==> src/rtl/data_memory_arbiter.sv <==
// Single-port data memory arbiter between the GPP datapath and the communications processor.
// Combinational grant/steering; registered fairness state (wait counter, bounded CP burst lock).
module data_memory_arbiter #(
    parameter int DATA_WIDTH = 16,
    parameter int ADDR_WIDTH = 16,
    parameter int MAX_WAIT   = 4,
    parameter int BURST_MAX  = 8
) (
    input  logic                  clk,
    input  logic                  rst,
    input  logic                  gpp_req,
    input  logic                  gpp_we,
    input  logic [ADDR_WIDTH-1:0] gpp_address,
    input  logic [DATA_WIDTH-1:0] gpp_wdata,
    output logic [DATA_WIDTH-1:0] gpp_rdata,
    output logic                  gpp_stall,
    input  logic                  cp_req,
    input  logic                  cp_we,
    input  logic                  cp_lock,
    input  logic [ADDR_WIDTH-1:0] cp_address,
    input  logic [DATA_WIDTH-1:0] cp_wdata,
    output logic [DATA_WIDTH-1:0] cp_rdata,
    output logic                  cp_grant,
    output logic [ADDR_WIDTH-1:0] mem_address,
    output logic [DATA_WIDTH-1:0] mem_data_in,
    output logic                  mem_write_enable,
    input  logic [DATA_WIDTH-1:0] mem_data_out
);

    typedef enum logic {
        ARB,
        CP_BURST
    } state_t;

    localparam logic [3:0] MAX_WAIT_C  = 4'(MAX_WAIT);
    localparam logic [7:0] BURST_MAX_C = 8'(BURST_MAX);

    state_t     state_q, state_d;
    logic [3:0] wait_count_q, wait_count_d;
    logic [7:0] burst_count_q, burst_count_d;

    logic       gpp_grant;
    logic       cp_grant_int;
    logic       cp_wins_arb;
    logic       burst_hold;
    logic       burst_full;
    logic [7:0] burst_next;

    always_comb begin
        cp_grant_int  = 1'b0;
        gpp_grant     = 1'b0;
        state_d       = state_q;
        wait_count_d  = wait_count_q;
        burst_count_d = burst_count_q;
        burst_next    = burst_count_q + 8'd1;
        burst_full    = 1'b0;

        // A burst cycle without a CP request falls back to normal arbitration.
        burst_hold  = (state_q == CP_BURST) && cp_req;
        cp_wins_arb = cp_req && (!gpp_req || (wait_count_q == MAX_WAIT_C));

        if (!rst) begin
            cp_grant_int = burst_hold || cp_wins_arb;
            gpp_grant    = gpp_req && !cp_grant_int;
        end

        if (state_q == CP_BURST) begin
            if (cp_req) begin
                burst_count_d = burst_next;
                burst_full    = (burst_next == BURST_MAX_C);
                if (!cp_lock || burst_full) begin
                    state_d       = ARB;
                    burst_count_d = 8'd0;
                end
            end else begin
                state_d       = ARB;
                burst_count_d = 8'd0;
            end
        end else if (cp_grant_int && cp_lock) begin
            state_d       = CP_BURST;
            burst_count_d = 8'd1;
        end

        if (cp_req && !cp_grant_int && !burst_full) begin
            wait_count_d = (wait_count_q == MAX_WAIT_C) ? wait_count_q : wait_count_q + 4'd1;
        end else begin
            wait_count_d = 4'd0;
        end
    end

    always_ff @(posedge clk) begin
        if (rst) begin
            state_q       <= ARB;
            wait_count_q  <= 4'd0;
            burst_count_q <= 8'd0;
        end else begin
            state_q       <= state_d;
            wait_count_q  <= wait_count_d;
            burst_count_q <= burst_count_d;
        end
    end

    assign cp_grant         = cp_grant_int;
    assign gpp_stall        = gpp_req && !gpp_grant && !rst;
    assign mem_address      = cp_grant_int ? cp_address : gpp_address;
    assign mem_data_in      = cp_grant_int ? cp_wdata : gpp_wdata;
    assign mem_write_enable = cp_grant_int ? cp_we : (gpp_we && gpp_grant);
    assign gpp_rdata        = mem_data_out;
    assign cp_rdata         = mem_data_out;

endmodule

==> config.mk <==
export PLATFORM = asap7
export DESIGN_NAME = data_memory_arbiter
export DESIGN_NICKNAME = d
export VERILOG_FILES = /design/src/rtl/data_memory_arbiter.sv
export SDC_FILE = /design/constraint.sdc
export NUM_CORES = 1
export LEC_CHECK = 0
export ABC_AREA = 1
export BUFFER_PORTS_ARGS = -buffer_cell BUFx2_ASAP7_75t_R
export CORE_UTILIZATION = 43
export CORNER = BC
export DETAILED_ROUTE_END_ITERATION = 12
export PLACE_DENSITY = 0.95
export SETUP_SLACK_MARGIN = 30.0
export SLEW_MARGIN = 20
export SYNTH_ARGS = -nofsm -noshare
export SYNTH_HDL_FRONTEND = slang
export SYNTH_SLANG_ARGS = --single-unit
==> constraint.sdc <==
# times in ps, capacitances in fF
create_clock -name clk -period 270 [get_ports clk]
set_input_delay 13.5 -clock clk [delete_from_list [all_inputs] [get_ports clk]]
set_output_delay 13.5 -clock clk [all_outputs]
set_load 5 [all_outputs]
==> impl_metrics.tcl, run 1 <==
set metrics [dict create \
    globalplace.congestion 0.5547 \
    drt_first_pass_iters 3 \
    cellPowerDensity_nw_per_um2 8213 \
    htreeDepth 1 \
    synthCells 209 \
    relSlewSlack_pct 81.95 \
    p_int_mw 0.1421 \
    grt_pass1_vias 1918 \
    path_cells "AND2x4, OAI21x1, BUFx3, AND3x1, AO21x1, BUFx2" \
    rows 25 \
    nets 365 \
    drv_slew 0 \
    cp_max_fo 23 \
    finClkSkew_ps 2.352 \
    core_sq_um 47.02 \
    timing.setup.tns_ps 0 \
    path_clk_slew_ps 18 \
    start_util_pct 45.09 \
    cp_data_required_time_ps 257 \
    cts_max_path_buffers 2 \
    fp.dieArea_sq_um 81.38 \
    viasPerCell 5.972 \
    ir_drop_mv 1.776 \
    place_inst 322 \
    worst_pin_slew_ps 57.77 \
    final-setup-viol-count 0 \
    grt.total_usage_pct 8.508 \
    postSynthAreaPerCell_sq_um 0.1014 \
    hpwl_um 496.4 \
    routed_wl_um 578 \
    pwr-share-comb_pct 47.0 \
    drive_gt1_share_pct 46.21 \
    io_buffers 105 \
    synth_nets 296 \
    rsz0062_at_grt "no" \
    critPathLaunchType "flip-flop" \
    final_antenna_net_count 0 \
    cts_tree "built" \
    hold_viol_final 0 \
    wl_per_cell_um 1.768 \
    vias 1953 \
    grt.overflow.total 0 \
    slowest_stage "DFFHQNx1" \
    ys_seq_area_share_pct 17.88 \
    antennaDiodeCount 0 \
    ios 154 \
    fmax_ghz 4.515 \
    clkPwrFrac_pct 19.6 \
    total_power_mw 0.2251 \
    fin_crit_ps 221.5 \
    insertion_delay_ps 31 \
    netlist_area_sq_um 21.20 \
    cts_root_buf "BUFx2" \
    die_h_um 9.021 \
    period_share_pct 82.04 \
    grt_pass1_wl_um 878 \
    drc 0 \
    power_leakage_nw 16.26 \
    final_cell_mix "BUFx2 (110), AO21x1 (39), AND3x1 (37)" \
    end_kind "primary output" \
    area_delta_synth_final_pct 29.30 \
    hold_slack_ps 10.32 \
    ys_types 23 \
    p_sw_share_pct 36.88 \
    worstHoldPathType "in2reg" \
    status "completed" \
    drtIter0Drc 27 \
    seq_power_share_pct 33.4 \
    yosys_register_bits 13 \
    layout_commonest_cell "BUFx2" \
    yosys_warnings 1 \
    arrival_ps 208 \
    power_switching_mw 0.08302 \
    cap_viol_max_count 0 \
    crit_type "reg2out" \
    finalNonFillerCells 327 \
    slowest_delay_ps 56 \
    cts-buffers-inserted 3 \
    numClockSinks 13 \
    dieWidth_um 9.021 \
    grt_max_degree 33 \
]
==> routing by layer <==
metal	vias up	wire (um)	global-route usage (%)
M7	-	0	0
M4	68	112	4.583
M5	11	32	2.835
M2	937	195	17.74
M3	135	237	16.25
M1	802	-	-
M6	0	0	0.2525
==> timing repair <==
item                                    CTS  global route
gates resized for setup                   0             1
hold buffers                              1             0
endpoints found under the hold margin     2             0
setup buffers                             0             0
endpoints found under the setup margin    0            15
==> cell usage after synthesis <==
master	number	share of area, %
INVx1	15	3.1
AND2x4	3	2.1
AO21x1	39	16
INVx2	2	0.55
OR2x2	1	0.41
NOR2x2	1	0.69
AND2x2	3	1.2
BUFx2	35	12
AND4x1	1	0.48
DFFHQNx1	13	18
AND3x1	37	15
OA21x2	1	0.48
BUFx6f	2	1.4
NOR2x1	13	5.4
NAND2x1	11	4.5
AO32x1	1	0.55
NAND3x2	1	1.4
OAI21x1	8	4.4
BUFx3	8	3.3
XOR2x2	3	2.3
AOI21x1	9	5.0
NOR3x1	1	0.76
AOI211x1	1	0.83
==> critical path, delay by kind of cell, from the launching register on <==
| kind | cells | cell delay [ps] |
|---|---|---|
| flops | 1 | 56 |
| buf+inv | 2 | 48 |
| simple gates | 2 | 48 |
| compound gates | 2 | 19 |
==> logic make-up after synthesis <==
| group | Yosys count | synth area share, % |
|---|---|---|
| simple gates | 72 | 32.19 |
| buf+inv | 62 | 20.36 |
| compound gates | 59 | 27.30 |
| flops | 13 | 17.88 |
| xor+xnor | 3 | 2.270 |
==> state kept, by name (all words and copies together) (netlist names) <==
signal	count
burst_count_q	8
state_q	1
wait_count_q	4
==> power groups by stage <==
stage | Combinational [mW] | Clock [mW] | Sequential, mW
2_1_floorplan | 0.0920 | 0 | 0.0776
6_report | 0.106 | 0.0441 | 0.0752
4_1_cts | 0.106 | 0.0443 | 0.0752
3_5_place_dp | 0.106 | 0 | 0.0780
3_3_place_gp | 0.105 | 0 | 0.0779
5_1_grt | 0.109 | 0.0465 | 0.0752
==> cell type report <==
type | count | area (sq um)
clock buffer | 4 | 0.2916
fill | 260 | 19.61
inverter | 17 | 0.7873
multi-input combinational | 134 | 13.09
sequential | 13 | 3.791
tap | 50 | 1.458
timing repair buffer | 109 | 7.990
==> path summary, 6_finish.rpt <==
| check | slack, ps | depth (start not counted) | from | end |
|---|---|---|---|---|
| max | 48 | 6 | state_q$_SDFF_PP0_ | mem_data_in[7] |
| min | 10 | 3 | rst | burst_count_q[1]$_SDFFE_PP0P_ |
| max reg2reg | 82 | 7 | state_q$_SDFF_PP0_ | burst_count_q[7]$_SDFFE_PP0P_ |
| min reg2reg | 45 | 1 | wait_count_q[0]$_SDFFE_PP0N_ | wait_count_q[0]$_SDFFE_PP0N_ |
==> stage by stage <==
stage	worst slack, ps	instance area, sq um	util, %
global placement	79.62	27.03	57.49
detailed placement	77.09	27.03	57.49
CTS	40.61	27.40	58.26
finish	48.50	27.41	58.29
floorplan	99.64	21.20	-
global route	39.73	27.41	58.29
Power figures use the tool's default switching activity.
==> inputs of run 2 (changes only) <==
--- a/config.mk
+++ b/config.mk
@@ -7,10 +7,10 @@
 export LEC_CHECK = 0
 export ABC_AREA = 1
 export BUFFER_PORTS_ARGS = -buffer_cell BUFx2_ASAP7_75t_R
-export CORE_UTILIZATION = 43
+export CORE_UTILIZATION = 36
 export CORNER = BC
 export DETAILED_ROUTE_END_ITERATION = 12
-export PLACE_DENSITY = 0.95
+export PLACE_DENSITY = 0.86
 export SETUP_SLACK_MARGIN = 30.0
 export SLEW_MARGIN = 20
 export SYNTH_ARGS = -nofsm -noshare
==> constraint.sdc (replaced) <==
# times in ps, capacitances in fF
create_clock -name clk -period 190 [get_ports clk]
set_input_delay 9.5 -clock clk [delete_from_list [all_inputs] [get_ports clk]]
set_output_delay 9.5 -clock clk [all_outputs]
set_load 5 [all_outputs]
==> impl_metrics.tcl, run 2 (same netlist as run 1, synthesis figures left out) <==
set metrics [dict create \
    reg.largest.list "burst_count_q: 8 flops, wait_count_q: 4 flops, state_q: 1 flops" \
    drv_slew 0 \
    drt_first_pass_iters 3 \
    drtIter0Drc 34 \
    worst_pin_slew_ps 64.12 \
    slowest_stage "DFFHQNx1" \
    end_kind "primary output" \
    clkPwrFrac_pct 16.4 \
    numClockSinks 13 \
    ir_drop_mv 2.073 \
    design_area_sq_um 33.24 \
    drc 0 \
    power_switching_mw 0.1304 \
    viasPerCell 6.257 \
    fill_cells 266 \
    fp.dieArea_sq_um 93.57 \
    fin_crit_ps 198.7 \
    grt.total_usage_pct 8.094 \
    cp_data_required_time_ps 181 \
    power_leakage_nw 23.38 \
    fin_ws_ps -8.738 \
    rows 28 \
    final_antenna_net_count 0 \
    crit_type "reg2out" \
    drive_gt1_share_pct 62.24 \
    status "complete, but fails checks" \
    final-setup-viol-count 33 \
    p_sw_share_pct 34.16 \
    slowest_delay_ps 39 \
    rsz0062_at_grt "yes" \
    p_int_mw 0.2512 \
    largest_register "burst_count_q" \
    layout_commonest_cell "BUFx2" \
    dieWidth_um 9.673 \
    relSlewSlack_pct 79.96 \
    pwr-share-comb_pct 55.6 \
    routed_wl_um 651 \
    cts_max_path_buffers 2 \
    globalplace.congestion 0.5370 \
    grt_pass1_vias 2112 \
    cts_root_buf "BUFx2" \
    cp_max_fo 8 \
    cpMostUsedCell "BUFx6f" \
    nets 382 \
    hold_viol_final 0 \
    cellPowerDensity_nw_per_um2 11480 \
    postCtsHoldBufs 0 \
    path_clk_slew_ps 19 \
    insertion_delay_ps 31 \
    start_util_pct 36.83 \
    vias 2190 \
    seq_power_share_pct 27.9 \
    hpwl_um 467.4 \
    grt_pass1_wl_um 970 \
    largest_reg_flops 8 \
    htreeDepth 1 \
    io_buffers 105 \
    die_h_um 9.673 \
    total_power_mw 0.3816 \
    cts_tree "built" \
    ios 154 \
    arrival_ps 189 \
    place_inst 332 \
    cts-buffers-inserted 3 \
    finClkSkew_ps 2.747 \
    worstHoldPathType "in2reg" \
    area_delta_synth_final_pct 56.81 \
    violations "setup timing" \
    grt.overflow.total 0 \
    grt_max_degree 33 \
    antennaDiodeCount 0 \
    fmax_ghz 5.032 \
    critPathLaunchType "flip-flop" \
    final_cell_mix "BUFx2 (75), BUFx6f (41), AND3x1 (37)" \
    wl_per_cell_um 1.860 \
    core_sq_um 57.56 \
    cap_viol_max_count 0 \
    path_cells "INVx1, NAND2x1, OAI21x1, AND2x2, INVx3, BUFx6f, AO21x2, BUFx6f" \
    dpl-instance-area_sq_um 28.20 \
    finalNonFillerCells 350 \
    period_share_pct 104.6 \
]
run 2: layer usage:
layer  vias to the layer above  track usage [%]  wire (um)
M6                           2           0.5874          3
M2                        1079            16.04        207
M5                          20            2.724         52
M1                         836                -          -
M3                         167            16.88        291
M7                           -                0          0
M4                          86            3.243         96
run 2: repair_timing:
| action | in CTS | in global routing |
|---|---|---|
| pin swaps | 16 | 7 |
| endpoints found under the setup margin | 41 | 45 |
| setup buffers | 8 | 0 |
| cloned | 5 | 1 |
| gates resized for setup | 117 | 6 |
run 2: power by group through the flow:
| stage | registers, mW | clock network [mW] | logic [mW] |
|---|---|---|---|
| 6_report | 0.107 | 0.0626 | 0.212 |
| 3_5_place_dp | 0.111 | 0 | 0.159 |
| 3_3_place_gp | 0.111 | 0 | 0.158 |
| 2_1_floorplan | 0.110 | 0 | 0.137 |
| 4_1_cts | 0.107 | 0.0628 | 0.208 |
| 5_1_grt | 0.107 | 0.0663 | 0.218 |
run 2: worst paths after layout:
path / to / depth (start not counted) / start / slack [ps]
min reg2reg: wait_count_q[2]$_SDFFE_PP0N_ / 2 / wait_count_q[2]$_SDFFE_PP0N_ / 46
min: burst_count_q[3]$_SDFFE_PP0P_ / 3 / rst / 5
max reg2reg: burst_count_q[7]$_SDFFE_PP0P_ / 10 / wait_count_q[2]$_SDFFE_PP0N_ / 0.4
max: mem_data_in[5] / 8 / wait_count_q[2]$_SDFFE_PP0N_ / -9
run 2: layout make-up:
| type | instances | area, sq um | share of cell area (%) |
|---|---|---|---|
| Multi-Input combinational cell | 134 | 13.78 | 41.45 |
| Sequential cell | 13 | 3.805 | 11.45 |
| Timing Repair Buffer | 126 | 12.90 | 38.82 |
| Tap cell | 56 | 1.633 | 4.912 |
| Inverter | 17 | 0.8311 | 2.500 |
| Clock buffer | 4 | 0.2916 | 0.8772 |
run 2: per-stage QoR:
stage / TNS, ps / hold WS, ps / setup WS, ps / utilization [%]
floorplan: 0 / 23.41 / 22.07 / -
global placement: 0 / 19.15 / 17.99 / 48.99
detailed placement: 0 / 19.15 / 14.84 / 48.99
CTS: -178.9 / 4.278 / -6.747 / 57.14
global route: -441.0 / 4.638 / -15.69 / 57.75
finish: -182.9 / 5.212 / -8.738 / 57.75
run 2: worst max-delay path, delay by kind of cell (launching register included):
family / cells / cell delay (ps)
and+or+nand+nor: 2 / 28
buffers and inverters: 4 / 54
AOI/OAI and AO/OA: 2 / 33
DFF: 1 / 39
